**src/rtl/ov5640_pkg.sv**
```systemverilog
// Shared definitions for the OV5640 pixel packer: pixel/word widths,
// FIFO entry layout and the frame FSM state type.
package ov5640_pkg;

  localparam int PIX_W        = 16;
  localparam int WORD_W       = 64;
  localparam int PIX_PER_WORD = 4;

  // FIFO entry layout: packed word in the low bits, frame flags above it
  localparam int FLAG_SOF = WORD_W;
  localparam int FLAG_EOL = WORD_W + 1;
  localparam int FLAG_EOF = WORD_W + 2;
  localparam int ENTRY_W  = WORD_W + 3;

  typedef enum logic [1:0] {
    ST_WAIT_VS = 2'd0,
    ST_ACTIVE  = 2'd1,
    ST_DONE    = 2'd2
  } state_e;

endpackage

```
**src/rtl/ov5640_pixel_packer_if.sv**
```systemverilog
// Valid/ready word stream from the pixel packer to the frame-buffer writer.
interface ov5640_pixel_packer_if;
  import ov5640_pkg::*;

  logic [WORD_W-1:0] m_data;
  logic              m_sof;
  logic              m_eol;
  logic              m_eof;
  logic              m_valid;
  logic              m_ready;

  modport master (
    output m_data, m_sof, m_eol, m_eof, m_valid,
    input  m_ready
  );

  modport slave (
    input  m_data, m_sof, m_eol, m_eof, m_valid,
    output m_ready
  );

endinterface

```
**src/rtl/ov5640_word_fifo.sv**
```systemverilog
// Synchronous show-ahead FIFO. The head entry is always presented on rd_data;
// an empty FIFO presents zero. A write while full is accepted only when a
// pop happens on the same edge.
module ov5640_word_fifo #(
  parameter int WIDTH = 67,
  parameter int DEPTH = 8
) (
  input  logic             clk,
  input  logic             rst,
  input  logic             wr_en,
  input  logic [WIDTH-1:0] wr_data,
  input  logic             rd_en,
  output logic [WIDTH-1:0] rd_data,
  output logic             full,
  output logic             empty
);

  localparam int AW = (DEPTH > 1) ? $clog2(DEPTH) : 1;

  logic [AW:0]      wr_ptr_q, wr_ptr_d;
  logic [AW:0]      rd_ptr_q, rd_ptr_d;
  logic [WIDTH-1:0] mem_q [DEPTH];
  logic             do_push;
  logic             do_pop;

  // Status, head presentation and pointer advance for this cycle
  always_comb begin
    empty    = (wr_ptr_q == rd_ptr_q);
    full     = (wr_ptr_q[AW] != rd_ptr_q[AW]) &&
               (wr_ptr_q[AW-1:0] == rd_ptr_q[AW-1:0]);
    do_pop   = rd_en && !empty;
    do_push  = wr_en && (!full || do_pop);
    rd_data  = empty ? '0 : mem_q[rd_ptr_q[AW-1:0]];
    wr_ptr_d = do_push ? wr_ptr_q + (AW+1)'(1) : wr_ptr_q;
    rd_ptr_d = do_pop  ? rd_ptr_q + (AW+1)'(1) : rd_ptr_q;
  end

  // Pointer registers; reset empties the FIFO
  always_ff @(posedge clk or posedge rst) begin
    if (rst) begin
      wr_ptr_q <= '0;
      rd_ptr_q <= '0;
    end else begin
      wr_ptr_q <= wr_ptr_d;
      rd_ptr_q <= rd_ptr_d;
    end
  end

  // Storage array; contents are only visible through a valid head pointer
  always_ff @(posedge clk) begin
    if (do_push) begin
      mem_q[wr_ptr_q[AW-1:0]] <= wr_data;
    end
  end

endmodule

```
**src/rtl/ov5640_pixel_packer.sv**
```systemverilog
// Packs four RGB565 pixels into a 64-bit word, tags it with frame position
// flags from the programmed geometry and queues it for the frame-buffer
// writer. The camera cannot be stalled, so a full FIFO drops words.
module ov5640_pixel_packer
  import ov5640_pkg::*;
#(
  parameter int H_PIXELS   = 1024,
  parameter int V_LINES    = 768,
  parameter int FIFO_DEPTH = 8
) (
  input  logic                  ov5640_pclk,
  input  logic                  sys_rst,
  input  logic                  ov5640_vsync,
  input  logic                  ov5640_wr_en,
  input  logic [PIX_W-1:0]      ov5640_data_out,
  ov5640_pixel_packer_if.master m_if,
  output logic                  overflow,
  output logic                  frame_err
);

  localparam int WPL = H_PIXELS / PIX_PER_WORD;
  localparam int XW  = (WPL > 1) ? $clog2(WPL) : 1;
  localparam int YW  = (V_LINES > 1) ? $clog2(V_LINES) : 1;
  localparam logic [XW-1:0] X_LAST = XW'(WPL - 1);
  localparam logic [YW-1:0] Y_LAST = YW'(V_LINES - 1);

  state_e                    state_q, state_d;
  logic                      vsync_q;
  logic                      vs_rise;
  logic [1:0]                pix_cnt_q, pix_cnt_d;
  logic [XW-1:0]             x_cnt_q, x_cnt_d;
  logic [YW-1:0]             y_cnt_q, y_cnt_d;
  logic [2:0][PIX_W-1:0]     hold_q, hold_d;
  logic                      got_pix_q, got_pix_d;
  logic                      overflow_q, overflow_d;
  logic                      frame_err_q, frame_err_d;
  logic                      word_wr;
  logic [ENTRY_W-1:0]        entry;
  logic [ENTRY_W-1:0]        head;
  logic                      fifo_full;
  logic                      fifo_empty;

  assign vs_rise = ov5640_vsync & ~vsync_q;

  // Next-state logic: frame FSM, pixel/word/line counters, packing and sticky errors
  always_comb begin
    state_d     = state_q;
    pix_cnt_d   = pix_cnt_q;
    x_cnt_d     = x_cnt_q;
    y_cnt_d     = y_cnt_q;
    hold_d      = hold_q;
    got_pix_d   = got_pix_q;
    frame_err_d = frame_err_q;
    word_wr     = 1'b0;
    entry                = '0;
    entry[WORD_W-1:0]    = {ov5640_data_out, hold_q[2], hold_q[1], hold_q[0]};
    entry[FLAG_SOF]      = (x_cnt_q == '0) && (y_cnt_q == '0);
    entry[FLAG_EOL]      = (x_cnt_q == X_LAST);
    entry[FLAG_EOF]      = (x_cnt_q == X_LAST) && (y_cnt_q == Y_LAST);

    if (vs_rise) begin
      // A new frame always restarts geometry and throws away a partial word
      pix_cnt_d = '0;
      x_cnt_d   = '0;
      y_cnt_d   = '0;
      got_pix_d = 1'b0;
      if (state_q == ST_ACTIVE && got_pix_q) begin
        frame_err_d = 1'b1;
      end
      state_d = ST_ACTIVE;
    end else if (ov5640_wr_en) begin
      case (state_q)
        ST_ACTIVE: begin
          got_pix_d = 1'b1;
          if (pix_cnt_q == 2'd3) begin
            word_wr   = 1'b1;
            pix_cnt_d = '0;
            if (x_cnt_q == X_LAST) begin
              x_cnt_d = '0;
              if (y_cnt_q == Y_LAST) begin
                y_cnt_d = '0;
                state_d = ST_DONE;
              end else begin
                y_cnt_d = y_cnt_q + YW'(1);
              end
            end else begin
              x_cnt_d = x_cnt_q + XW'(1);
            end
          end else begin
            case (pix_cnt_q)
              2'd0:    hold_d[0] = ov5640_data_out;
              2'd1:    hold_d[1] = ov5640_data_out;
              default: hold_d[2] = ov5640_data_out;
            endcase
            pix_cnt_d = pix_cnt_q + 2'd1;
          end
        end
        ST_DONE: begin
          frame_err_d = 1'b1;
        end
        default: begin
        end
      endcase
    end

    overflow_d = overflow_q | (word_wr & fifo_full & ~m_if.m_ready);
  end

  // State, counters, holding registers and sticky flags
  always_ff @(posedge ov5640_pclk or posedge sys_rst) begin
    if (sys_rst) begin
      state_q     <= ST_WAIT_VS;
      vsync_q     <= 1'b0;
      pix_cnt_q   <= '0;
      x_cnt_q     <= '0;
      y_cnt_q     <= '0;
      hold_q      <= '0;
      got_pix_q   <= 1'b0;
      overflow_q  <= 1'b0;
      frame_err_q <= 1'b0;
    end else begin
      state_q     <= state_d;
      vsync_q     <= ov5640_vsync;
      pix_cnt_q   <= pix_cnt_d;
      x_cnt_q     <= x_cnt_d;
      y_cnt_q     <= y_cnt_d;
      hold_q      <= hold_d;
      got_pix_q   <= got_pix_d;
      overflow_q  <= overflow_d;
      frame_err_q <= frame_err_d;
    end
  end

  ov5640_word_fifo #(
    .WIDTH (ENTRY_W),
    .DEPTH (FIFO_DEPTH)
  ) u_fifo (
    .clk     (ov5640_pclk),
    .rst     (sys_rst),
    .wr_en   (word_wr),
    .wr_data (entry),
    .rd_en   (m_if.m_ready),
    .rd_data (head),
    .full    (fifo_full),
    .empty   (fifo_empty)
  );

  // Head of the FIFO drives the stream port directly
  always_comb begin
    m_if.m_data  = head[WORD_W-1:0];
    m_if.m_sof   = head[FLAG_SOF];
    m_if.m_eol   = head[FLAG_EOL];
    m_if.m_eof   = head[FLAG_EOF];
    m_if.m_valid = ~fifo_empty;
  end

  assign overflow  = overflow_q;
  assign frame_err = frame_err_q;

endmodule

```
**src/flat_wrapper.sv**
```systemverilog
// flat-port wrapper written by rule: the top's interface ports become plain ports
module ov5640_pixel_packer_flat import ov5640_pkg::*;
#(
  parameter int H_PIXELS   = 1024,
  parameter int V_LINES    = 768,
  parameter int FIFO_DEPTH = 8
)
  (ov5640_pclk, sys_rst, ov5640_vsync, ov5640_wr_en, ov5640_data_out, overflow, frame_err, m_if_m_data, m_if_m_sof, m_if_m_eol, m_if_m_eof, m_if_m_valid, m_if_m_ready);
  ov5640_pixel_packer_if m_if_i ();
  input  logic ov5640_pclk;
  input  logic sys_rst;
  input  logic ov5640_vsync;
  input  logic ov5640_wr_en;
  input  logic [PIX_W-1:0] ov5640_data_out;
  output logic overflow;
  output logic frame_err;
  output wire logic [$bits(m_if_i.m_data)-1:0] m_if_m_data;
  output wire logic [$bits(m_if_i.m_sof)-1:0] m_if_m_sof;
  output wire logic [$bits(m_if_i.m_eol)-1:0] m_if_m_eol;
  output wire logic [$bits(m_if_i.m_eof)-1:0] m_if_m_eof;
  output wire logic [$bits(m_if_i.m_valid)-1:0] m_if_m_valid;
  input wire logic [$bits(m_if_i.m_ready)-1:0] m_if_m_ready;
  assign m_if_m_data = m_if_i.m_data;
  assign m_if_m_sof = m_if_i.m_sof;
  assign m_if_m_eol = m_if_i.m_eol;
  assign m_if_m_eof = m_if_i.m_eof;
  assign m_if_m_valid = m_if_i.m_valid;
  assign m_if_i.m_ready = m_if_m_ready;
  ov5640_pixel_packer #(.H_PIXELS(H_PIXELS), .V_LINES(V_LINES), .FIFO_DEPTH(FIFO_DEPTH)) u_core (.ov5640_pclk(ov5640_pclk), .sys_rst(sys_rst), .ov5640_vsync(ov5640_vsync), .ov5640_wr_en(ov5640_wr_en), .ov5640_data_out(ov5640_data_out), .m_if(m_if_i), .overflow(overflow), .frame_err(frame_err));
endmodule
```
**config.mk**
```make
export PLATFORM = ihp-sg13g2
export DESIGN_NAME = ov5640_pixel_packer_flat
export DESIGN_NICKNAME = d
export VERILOG_FILES = /design/src/rtl/ov5640_pkg.sv /design/src/rtl/ov5640_pixel_packer_if.sv /design/src/rtl/ov5640_word_fifo.sv /design/src/rtl/ov5640_pixel_packer.sv /design/src/flat_wrapper.sv
export SDC_FILE = /design/constraint.sdc
export NUM_CORES = 1
export LEC_CHECK = 0
export ABC_CLOCK_PERIOD_IN_PS = 2100
export BUFFER_PORTS_ARGS = -buffer_cell sg13g2_buf_2
export CAP_MARGIN = 20
export CORE_ASPECT_RATIO = 0.7
export CORE_MARGIN = 20
export CORE_UTILIZATION = 55
export CTS_BUF_LIST = sg13g2_buf_16
export CTS_CLUSTER_SIZE = 7
export DETAILED_ROUTE_END_ITERATION = 8
export HOLD_SLACK_MARGIN = 0.05
export PLACE_DENSITY_LB_ADDON = 0.12
export REMOVE_ABC_BUFFERS = 1
export SKIP_LAST_GASP = 1
export SYNTH_ARGS = -nofsm -noshare
export SYNTH_HDL_FRONTEND = slang
export SYNTH_HIERARCHICAL = 1
export SYNTH_SLANG_ARGS = --single-unit
```
**constraint.sdc**
```tcl
create_clock -name ov5640_pclk -period 2.1 [get_ports ov5640_pclk]
set_input_delay 0.42 -clock ov5640_pclk [delete_from_list [all_inputs] [get_ports ov5640_pclk]]
set_output_delay 0.42 -clock ov5640_pclk [all_outputs]
set_load 0.01 [all_outputs]
```
Word level (Yosys, flattened, before mapping)
Memories as Yosys holds them, arrays and structs flattened.
Index checks and enable logic that the tools add are counted.

word-level totals
  register bits after elaboration = 82
  memory bits (writable) = 536
  output and inout port bits = 70
  word-level logic and storage cells = 101
  memories kept = 1

operators by class
  add/sub/neg operators = 5
  equality and inequality tests = 10
  muxes and demuxes = 35
  bitwise logic cells = 10
  reduce and logical (&&, ||, !) cells = 27

memories
  memory               words  bits a word  rd ports  clocked after Yosys merged registers in  wr ports  line                    text
  u_core.u_fifo.mem_q  8      67           1         0                                        1         ov5640_word_fifo.sv:22  logic [WIDTH-1:0] mem_q [DEPTH];

operator list
  cell                                                             count
  67-bit two-way mux                                               1
  10-bit two-way mux                                               6
  8-bit two-way mux                                                5
  2-bit two-way mux                                                10
  5-bit AND reduction                                              4
  1-bit two-way mux                                                13
  2-bit nonzero test                                               6
  10-bit by 1-bit adder with 10-bit output, second input constant  1
  10-bit == test, second input constant                            1
  10-bit logical NOT                                               1
  4-bit by 1-bit adder with 4-bit output, second input constant    2
  8-bit by 1-bit adder with 8-bit output, second input constant    1
  8-bit == test, second input constant                             1
  8-bit logical NOT                                                1
  1-bit logical AND                                                6
  1-bit inverter                                                   6
  3-bit AND reduction                                              2
  2-bit by 1-bit == test with 1-bit output, second input constant  2
  2-bit == test, second input constant                             2
  4-bit == test                                                    1
  4-bit AND reduction                                              1
  1-bit bitwise AND                                                3
  3-bit == test                                                    1
  2-bit by 1-bit adder with 2-bit output, second input constant    1
  8 further kinds                                                  9

Longest topological paths before layout
Gate-level depths: netlist (run 1).

  depth after elaboration = 8
  gate-level depth with buffers = 11
  depth with buffers taken out = 6

Hierarchy
Netlist (run 1), hierarchy kept.

modules (own cells, without submodules)
  module               times used  cells an instance  area an instance (sq um)
  ov5640_word_fifo     1           1669               46922.2
  ov5640_pixel_packer  1           251                5844.2

Worst setup path before layout (run 1)
No wires, ideal clock.

  kind = input to register
  start point = in ov5640_wr_en
  end point = mem u_core.u_fifo.mem_q[7][36]
  setup time = 118 ps
  data arrival time = 1622 ps
  path slack = 360 ps
  stages on the path = 11
  buffers on the path = 5
  cells stage by stage = nand3b_1 -> buf_4 -> nor3_1 -> buf_1 -> nand2_1 -> nor2_1 -> o21ai_1 -> buf_8 -> buf_16 -> buf_16 -> mux2_1

between the ends
  longest elaborated chain between the ends = 5

ends and longest elaborated chain
  item                                     line                       text
  from (decl)                              flat_wrapper.sv:13         input logic ov5640_wr_en;
  1-bit two-way mux                        ov5640_pixel_packer.sv:71  end else if (ov5640_wr_en) begin
  1-bit two-way mux                        ov5640_pixel_packer.sv:61  if (vs_rise) begin
  net u_core.word_wr                       ov5640_pixel_packer.sv:37  logic word_wr;
  1-bit logical AND                        ov5640_word_fifo.sv:32     do_push = wr_en && (!full || do_pop);
  1-bit two-way mux                        ov5640_word_fifo.sv:51     if (do_push) begin
  1-bit two-way mux (implied by the code)  ov5640_word_fifo.sv:52     mem_q[wr_ptr_q[AW-1:0]] <= wr_data;
  to (decl)                                ov5640_word_fifo.sv:22

The timed path passes the listed nets, and every way through them passes these cells.

Final worst setup path (run 1)
  start point = reg u_core.u_fifo.rd_ptr_q[1]
  end point = out m_if_m_data[10]

between the ends
  longest elaborated chain between the ends = 2

ends and longest elaborated chain
  item                                                     line                    text
  from (decl)                                              ov5640_word_fifo.sv:21  logic [AW:0] rd_ptr_q, rd_ptr_d;
  from (signal assigned)                                   ov5640_word_fifo.sv:45  rd_ptr_q <= rd_ptr_d;
  memory read 8 x 67 bit or 4-bit == test (tied branches)  n/a
  67-bit two-way mux (*)                                   ov5640_word_fifo.sv:33  rd_data = empty ? '0 : mem_q[rd_ptr_q[AW-1:0]];
  to (decl)                                                flat_wrapper.sv:17      output wire logic [$bits(m_if_i.m_data)-1:0] m_if_m_data;

Mark *: on every way between the ends. The rest lies on a longest branch, timed or not.

==> qor.yml, run 1 <==
status: "finished, violations left"
violations: "max-fanout violations"
clockRootBuffer: "buf_16"
rsz0062_at_grt: "yes"
drv_fanout: 1
yosysTopAreaCellShare: 0.5738
netlist_top_cells_area: "dfrbpq_1 (57%), mux2_1 (20%), mux4_1 (9.7%)"
design.core.area_um2: 93600
wl_per_cell_um: 32.81
areaGrowthSynthToFinish_pct: 17.97
dieWidth_um: 410.2
cts.htree.levels: 4
regToRegSetupSlack_ns: 0.15
start_kind: "flip-flop"
power_density_nw_per_um2: 648.4
grt-ovfl-total: 0
relSlewSlack: 0.8357
grt_max_degree: 17
ctsLongestPathBuffers: 3
drt_iter0_markers: 584
globalplace.congestion: 0.4743
leakagePower_nw: 2448
slew_violations: 0
hold_viol: 0
via_per_inst: 5.952
drive_above_1_share: 0.1250
io_buffers: 90
synth_seq_area_share: 0.5738
crit_fanout: 8
required_ns: 1.68
clkTransAtPathRegs_ns: 0.02
finalCritPeriodShare: 0.9534
synthFlopType: "dfrbpq_1"
maxCapViolations: 0
postCtsHoldBufs: 0
synth-simple-area-share: 0.03934
drtPass1Iterations: 4
fp.dieArea_um2: 122700
rows: 67
yosysUniqueCellTypes: 32
ys_warn_count: 5
vias: 16420
skew_ns: 0.007250
min_path_type: "primary input to flip-flop"
grtUsageTotal: 0.09558
clock-sinks: 618
synth_common_cells: "dfrbpq_1 (618), mux2_1 (574), mux4_1 (134)"
grt_pass1_vias: 18500
n_fill_cell: 3976
grt_pass1_wl_um: 138200
worstSetupPathType: "flip-flop to primary output"
hpwl_um: 66760
report.power.total_mw: 40.36
die_y_um: 299.1
antenna_left: 0
multi_input_area_um2: 19150
diodes: 0
ys_ff_latch: 618
clock.fmax_ghz: 0.4995
taps: 0
drc: 0
synthXorXnorAreaFrac: 0.005777
fin_nets: 2774
period_minus_slack_ns: 2.002
routed_wl_um: 90520
cp-end-kind: "primary output"
synth_cells: 1920
numCtsBuffers: 106
clk_latency_ns: 0.34
synth_comb_area_leader: "multiplexers"
synth_compound_area_frac: 0.01595
pre_cts_ws_ns: -0.01636
synthesis.area_um2: 52770
fin_ws_ns: 0.09794
synth_top_cell_by_area: "dfrbpq_1"
ir_worst_vdd_mv: 6.997
setup_viol: 0
arrival_ns: 1.58
muxShareOfSynthArea: 0.3009
seqCellArea_um2: 30280
antenna_found_initial: 0
start_util: 0.5637
synth_most_common_cell: "dfrbpq_1"
cts_tree: "done"
syn_area_per_cell_um2: 27.48
ios: 91
tightest_slew_ns: 0.4120
==> worst paths after layout <==
check / from / to / cells after the start
max in group asynchronous: sys_rst / u_core/y_cnt_q[5] / 4
worst max register to register: u_core/u_fifo/wr_ptr_q[1] / u_core/u_fifo/mem_q[7][56] / 9
min in group asynchronous: sys_rst / u_core/u_fifo/rd_ptr_q[2] / 2
worst max-delay path: u_core/u_fifo/rd_ptr_q[1] / m_if_m_data[10] / 7
worst min-delay path: ov5640_vsync / u_core/vsync_q / 1
worst min register to register: u_core/u_fifo/mem_q[2][39] / u_core/u_fifo/mem_q[2][39] / 1
==> critical path: stages (launching register included) <==
cell	delay [ns]
dfrbpq_1	0.24
buf_8	0.13
buf_1	0.11
buf_1	0.28
mux4_1	0.16
nand2b_1	0.06
a21oi_1	0.14
buf_2	0.13
==> repair_timing <==
item | CTS | global route
endpoints found under the setup margin | 78 | 160
setup buffers | 3 | 11
resized for setup | 26 | 31
pin swaps | 3 | 4
==> cell usage in the layout, fill, tap and decap left out, types with 68 or more instances in the layout <==
| cell type | n |
|---|---|
| mux2_1 | 574 |
| a21oi_1 | 68 |
| buf_1 | 195 |
| nand2b_1 | 72 |
| mux4_1 | 134 |
| buf_2 | 148 |
| dfrbpq_1 | 617 |
| buf_16 | 114 |
| nand2_1 | 77 |
| tiehi | 536 |
==> registers in the layout (all words and copies together), names as in the netlist <==
name                    flops
u_core/x_cnt_q              8
u_core/got_pix_q            1
u_core/u_fifo/rd_ptr_q      4
u_core/state_q              2
u_core/overflow             1
u_core/u_fifo/mem_q       536
u_core/y_cnt_q             10
u_core/frame_err            1
u_core/vsync_q              1
u_core/entry               48
u_core/u_fifo/wr_ptr_q      4
u_core/pix_cnt_q            2
==> per-stage QoR <==
stage	util	hold WS (ns)	std cells	instance area, µm²	TNS, ns
after floorplan	-	0.2740	2249	53370	-3623.75
after global placement	0.6059	0.2884	2631	56710	-0.2793
after detailed placement	0.6059	0.2915	2631	56710	-0.09893
after CTS	0.6623	0.1377	2748	61990	-0.2357
after global routing	0.6650	0.1331	2759	62250	-0.1948
final	0.6650	0.1831	2759	62250	0
==> where the power goes <==
group | internal (mW) | total [mW] | switching, mW
clock network | 7.86 | 11.5 | 3.68
logic | 5.24 | 8.76 | 3.52
registers | 19.2 | 20.1 | 0.891
==> layout make-up <==
class	count	share of cell area
inverter	19	0.001661
clock buffer	114	0.08307
sequential	618	0.4864
tie	536	0.06249
multi-input combinational	1076	0.3076
timing repair buffer	396	0.05885
==> cell families after synthesis <==
logic type / Yosys count
XOR/XNOR: 21
buffers and inverters: 225
AND/OR/NAND/NOR: 238
AO/OA/AOI/OAI: 91
flip-flops: 618
other: 1
multiplexers: 726
==> layer usage <==
metal   track usage  routed length [µm]  up-vias
Metal5            0                  16        -
Metal4            0                 738        6
Metal3       0.1722               43560      111
Metal2       0.2133               46210     7620
Metal1            -                   -     8684
(Power assumes the default switching activity.)
==> inputs of run 2 (changes only) <==
==> constraint.sdc (replaced) <==
create_clock -name ov5640_pclk -period 2.1 [get_ports ov5640_pclk]
set_input_delay 0.21 -clock ov5640_pclk [delete_from_list [all_inputs] [get_ports ov5640_pclk]]
set_output_delay 0.21 -clock ov5640_pclk [all_outputs]
set_load 0.01 [all_outputs]
==> qor.yml, run 2 (synthesized netlist as in run 1, its figures left out) <==
status: "finished, violations left"
violations: "max-fanout violations"
worst_r2r_startpoint: "u_core/u_fifo/rd_ptr_q[0]"
clock-sinks: 618
leakagePower_nw: 2452
grt-ovfl-total: 0
die_y_um: 299.1
pwr-share-comb: 0.213
pre_cts_ws_ns: 0.1194
ir_worst_vdd_mv: 9.565
intPower_mw: 32.10
reg2regPathDepth: 7
drv_fanout: 1
clk_latency_ns: 0.34
routed_wl_um: 90540
crit_end: "m_if_m_data[39]"
required_ns: 1.89
start_util: 0.5637
grt_pass1_wl_um: 138200
hold_viol: 0
wl_metal4_um: 605
relSlewSlack: 0.8092
skew_ns: 0.01135
fin_nets: 2763
worstSetupPathType: "flip-flop to primary output"
design.core.area_um2: 93600
grt_pass1_vias: 18450
crit_fanout: 8
via_per_inst: 5.969
seqPwrFrac: 0.499
dieWidth_um: 410.2
layout_commonest_cell: "dfrbpq_1"
antenna_found_initial: 0
rows: 67
power.switching_mw: 8.011
final_cell_mix: "dfrbpq_1 (618), mux2_1 (574), tiehi (536)"
maxCapViolations: 0
finalCritPeriodShare: 0.9502
timing.rr.end: "u_core/u_fifo/mem_q[5][53]"
drt-metal2-wl_um: 46650
slew_violations: 0
hpwl_um: 66600
rsz0062_at_grt: "yes"
cp-end-kind: "primary output"
areaGrowthSynthToFinish_pct: 17.71
drtPass1Iterations: 6
tightest_slew_ns: 0.4785
ios: 91
diodes: 0
fin_ws_ns: 0.1046
largest_reg_flops: 536
switching_share: 0.1997
numCtsBuffers: 106
grt_max_degree: 17
regToRegSetupSlack_ns: 0.13
drc: 0
report.power.total_mw: 40.11
globalplace.congestion: 0.4708
n_fill_cell: 3993
grtUsageTotal: 0.09513
crit_path_start: "u_core/u_fifo/rd_ptr_q[0]"
taps: 0
fp.dieArea_um2: 122700
wl_metal3_um: 43240
ctsLongestPathBuffers: 3
setup_viol: 0
antenna_left: 0
period_minus_slack_ns: 1.995
min_path_type: "primary input to flip-flop"
arrival_ns: 1.79
pwr-share-clk: 0.288
cts.htree.levels: 4
start_kind: "flip-flop"
vias: 16400
clock.fmax_ghz: 0.5012
drive_above_1_share: 0.1223
clkTransAtPathRegs_ns: 0.02
drt_iter0_markers: 576
clockRootBuffer: "buf_16"
wl_per_cell_um: 32.95
cts_tree: "done"
io_buffers: 90
power_density_nw_per_um2: 645.8
[run 2: per-stage QoR]
step,utilization,hold WS (ns),area (µm²),std cells,TNS (ns)
2_1_floorplan,-,0.2422,53370,2249,-3609.47
3_3_place_gp,0.6058,0.2889,56700,2625,0
3_5_place_dp,0.6058,0.2963,56700,2625,0
4_1_cts,0.6626,0.06154,62020,2747,-0.08538
5_1_grt,0.6636,0.06882,62110,2748,-0.1595
6_report,0.6636,0.1138,62110,2748,0
[run 2: worst min path at each step]
stage,start,slack [ns],endpoint,cells after the start
2_1_floorplan,ov5640_vsync,0.24,u_core/vsync_q,0
3_3_place_gp,u_core/got_pix_q,0.29,u_core/got_pix_q,2
3_5_place_dp,u_core/got_pix_q,0.30,u_core/got_pix_q,2
4_1_cts,ov5640_data_out[8],0.06,u_core/u_fifo/mem_q[0][56],2
5_1_grt,ov5640_data_out[12],0.07,u_core/entry[12],2
6_report,ov5640_data_out[0],0.11,u_core/u_fifo/mem_q[7][48],2
[run 2: cell type report]
cell class	count	area [µm²]	area share
flip-flops and latches	618	30280	0.4874
inverters	19	103.4	0.001665
tie cells	536	3890	0.06263
multi-input cells	1076	19110	0.3077
repair buffers	385	3560	0.05731
clock buffers	114	5171	0.08325
[run 2: worst max-delay path: stages (launching register included)]
cell and delay (ns):
dfrbpq_1 0.30, buf_4 0.18, buf_2 0.21, buf_4 0.23, mux4_1 0.27, nand2b_1 0.05, a21oi_1 0.10, buf_2 0.11
[run 2: layer usage]
layer	share of wire	track usage	up-vias
Metal1	-	-	8645
Metal3	0.48	0.1693	88
Metal4	0.0067	0	7
Metal5	0.00056	0	-
Metal2	0.52	0.2149	7664
[run 2: power by group through the flow]
stage | Clock, mW | Sequential, mW | Combinational [mW]
global route | 12.1 | 20.2 | 9.13
detailed placement | 0 | 20.2 | 8.52
floorplan | 0 | 20.7 | 6.16
CTS | 11.6 | 20.0 | 8.57
global placement | 0 | 20.1 | 8.42
finish | 11.5 | 20.0 | 8.55
[run 2: repair_timing]
| item | 4_1_cts | 5_1_grt |
|---|---|---|
| endpoints found under the setup margin | 27 | 55 |
| hold buffers | 8 | 0 |
| pin swaps | 0 | 1 |
| hold endpoints to repair | 19 | 0 |
| setup buffers | 0 | 1 |
| resized for setup | 7 | 18 |
==> inputs of run 3 (changes only) <==
--- a/config.mk
+++ b/config.mk
@@ -14,8 +14,9 @@
 export CTS_BUF_LIST = sg13g2_buf_16
 export CTS_CLUSTER_SIZE = 7
 export DETAILED_ROUTE_END_ITERATION = 8
+export GPL_TIMING_DRIVEN = 0
 export HOLD_SLACK_MARGIN = 0.05
-export PLACE_DENSITY_LB_ADDON = 0.12
+export PLACE_DENSITY = 0.74
 export REMOVE_ABC_BUFFERS = 1
 export SKIP_LAST_GASP = 1
 export SYNTH_ARGS = -nofsm -noshare
==> qor.yml, run 3 (synthesized netlist as in run 1, its figures left out) <==
grt-ovfl-total: 0
globalplace.congestion: 0.4657
leakagePower_nw: 2436
taps: 0
crit_fanout: 6
start_util: 0.5637
drive_above_1_share: 0.1349
clk_latency_ns: 0.33
via_per_inst: 6.215
grt_max_degree: 17
tns_ns: -0.03230
cts.htree.levels: 4
antenna_left: 0
finalCritPeriodShare: 1.015
status: "finished, violations left"
fin_util: 0.6693
drtPass1Iterations: 7
skew_ns: 0.006347
drv_fanout: 1
fin_nets: 2780
ios: 91
fin_area_um2: 62650
reg2regPathDepth: 21
rsz0062_at_grt: "yes"
dieWidth_um: 410.2
power_density_nw_per_um2: 652.1
report.power.total_mw: 40.86
diodes: 0
grt_pass1_wl_um: 151100
multi_input_area_um2: 19160
hold_viol: 0
fp.dieArea_um2: 122700
worstSetupPathType: "flip-flop to flip-flop"
cp_num_buf_inv: 17
clkTransAtPathRegs_ns: 0.02
tightest_slew_ns: 0.7313
io_buffers: 90
fin_ws_ns: -0.03230
cp_cell_sequence: "buf_4 > buf_4 > xor2_1 > buf_1 > buf_1 > buf_1 > buf_1 > buf_1 > buf_1 > buf_1 > buf_1 > buf_1 > buf_1 > buf_1 > buf_1 > buf_1 > buf_1 > buf_1 > nor4_2 > mux2_1 > a221oi_1"
drc: 0
cp_slowest_cell: "dfrbpq_2"
cpMostUsedCell: "buf_1"
rows: 67
antenna_found_initial: 0
hpwl_um: 73940
ctsLongestPathBuffers: 3
ir_worst_vdd_mv: 13.83
setup_viol: 1
clockRootBuffer: "buf_16"
routed_wl_um: 103300
cp-end-kind: "flip-flop"
start_kind: "flip-flop"
seqCellArea_um2: 30280
design.core.area_um2: 93600
worst_path_dominant_cell_family: "buffers and inverters"
arrival_ns: 2.32
largest_reg_flops: 536
drt_iter0_markers: 853
areaGrowthSynthToFinish_pct: 18.73
numCtsBuffers: 106
maxCapViolations: 0
die_y_um: 299.1
path_depth: 21
wl_per_cell_um: 37.37
relSlewSlack: 0.7084
grt_pass1_vias: 18650
cpPeakStageDelay_ns: 0.18
required_ns: 2.29
cts_tree: "done"
whs_path_depth: 2
min_path_type: "primary input to flip-flop"
clock.fmax_ghz: 0.4690
placed_cell_area_um2: 56170
grtUsageTotal: 0.1072
final_cell_mix: "dfrbpq_1 (615), mux2_1 (574), tiehi (536)"
n_fill_cell: 3919
slew_violations: 0
period_minus_slack_ns: 2.132
violations: "max-fanout violations, negative setup slack"
vias: 17180
layout_commonest_cell: "dfrbpq_1"
clock-sinks: 618
## run 3: stage by stage
step	hold slack (ns)	worst slack, ns	cells
after floorplan	0.2422	-5.952	2249
after global placement	0.2751	-13.41	2339
after detailed placement	0.2835	-1.434	2612
after CTS	0.05300	-0.001918	2757
after global routing	0.05445	-0.09369	2765
final	0.1127	-0.03230	2765
## run 3: worst paths after layout
path                                            from                   endpoint  slack, ns
setup / recovery           u_core/u_fifo/rd_ptr_q[2]  u_core/u_fifo/wr_ptr_q[3]      -0.03
hold / removal                    ov5640_data_out[8]           u_core/entry[40]       0.11
setup reg to reg           u_core/u_fifo/rd_ptr_q[2]  u_core/u_fifo/wr_ptr_q[3]      -0.03
hold reg to reg                      u_core/overflow            u_core/overflow       0.29
max in group asynchronous                    sys_rst           u_core/frame_err       0.50
min in group asynchronous                    sys_rst  u_core/u_fifo/wr_ptr_q[0]       0.30
## run 3: cell type report
cell class / instances / share of cell area
Inverter: 19 / 0.001651
Tie cell: 536 / 0.06209
Timing Repair Buffer: 402 / 0.06455
Clock buffer: 114 / 0.08254
Multi-Input combinational cell: 1076 / 0.3059
Sequential cell: 618 / 0.4833
## run 3: repair_timing
action	4_1_cts	5_1_grt
endpoints found under the hold margin	7	0
pin swaps	11	4
hold buffers	3	0
setup buffers	33	8
resized for setup	211	28
endpoints found under the setup margin	632	491
## run 3: power by group
part           internal, mW  switching (mW)
Clock                  7.86            3.70
Sequential             19.2           0.852
Combinational          5.35            3.91
## run 3: layer usage
layer / global-route usage / vias to the layer above / part of all wire / wire length (µm)
Metal2: 0.2547 / 8191 / 0.53 / 54530
Metal4: 0.0002048 / 10 / 0.017 / 1769
Metal5: 0 / - / 0.00037 / 38
Metal1: - / 8717 / - / -
Metal3: 0.1806 / 266 / 0.45 / 46990
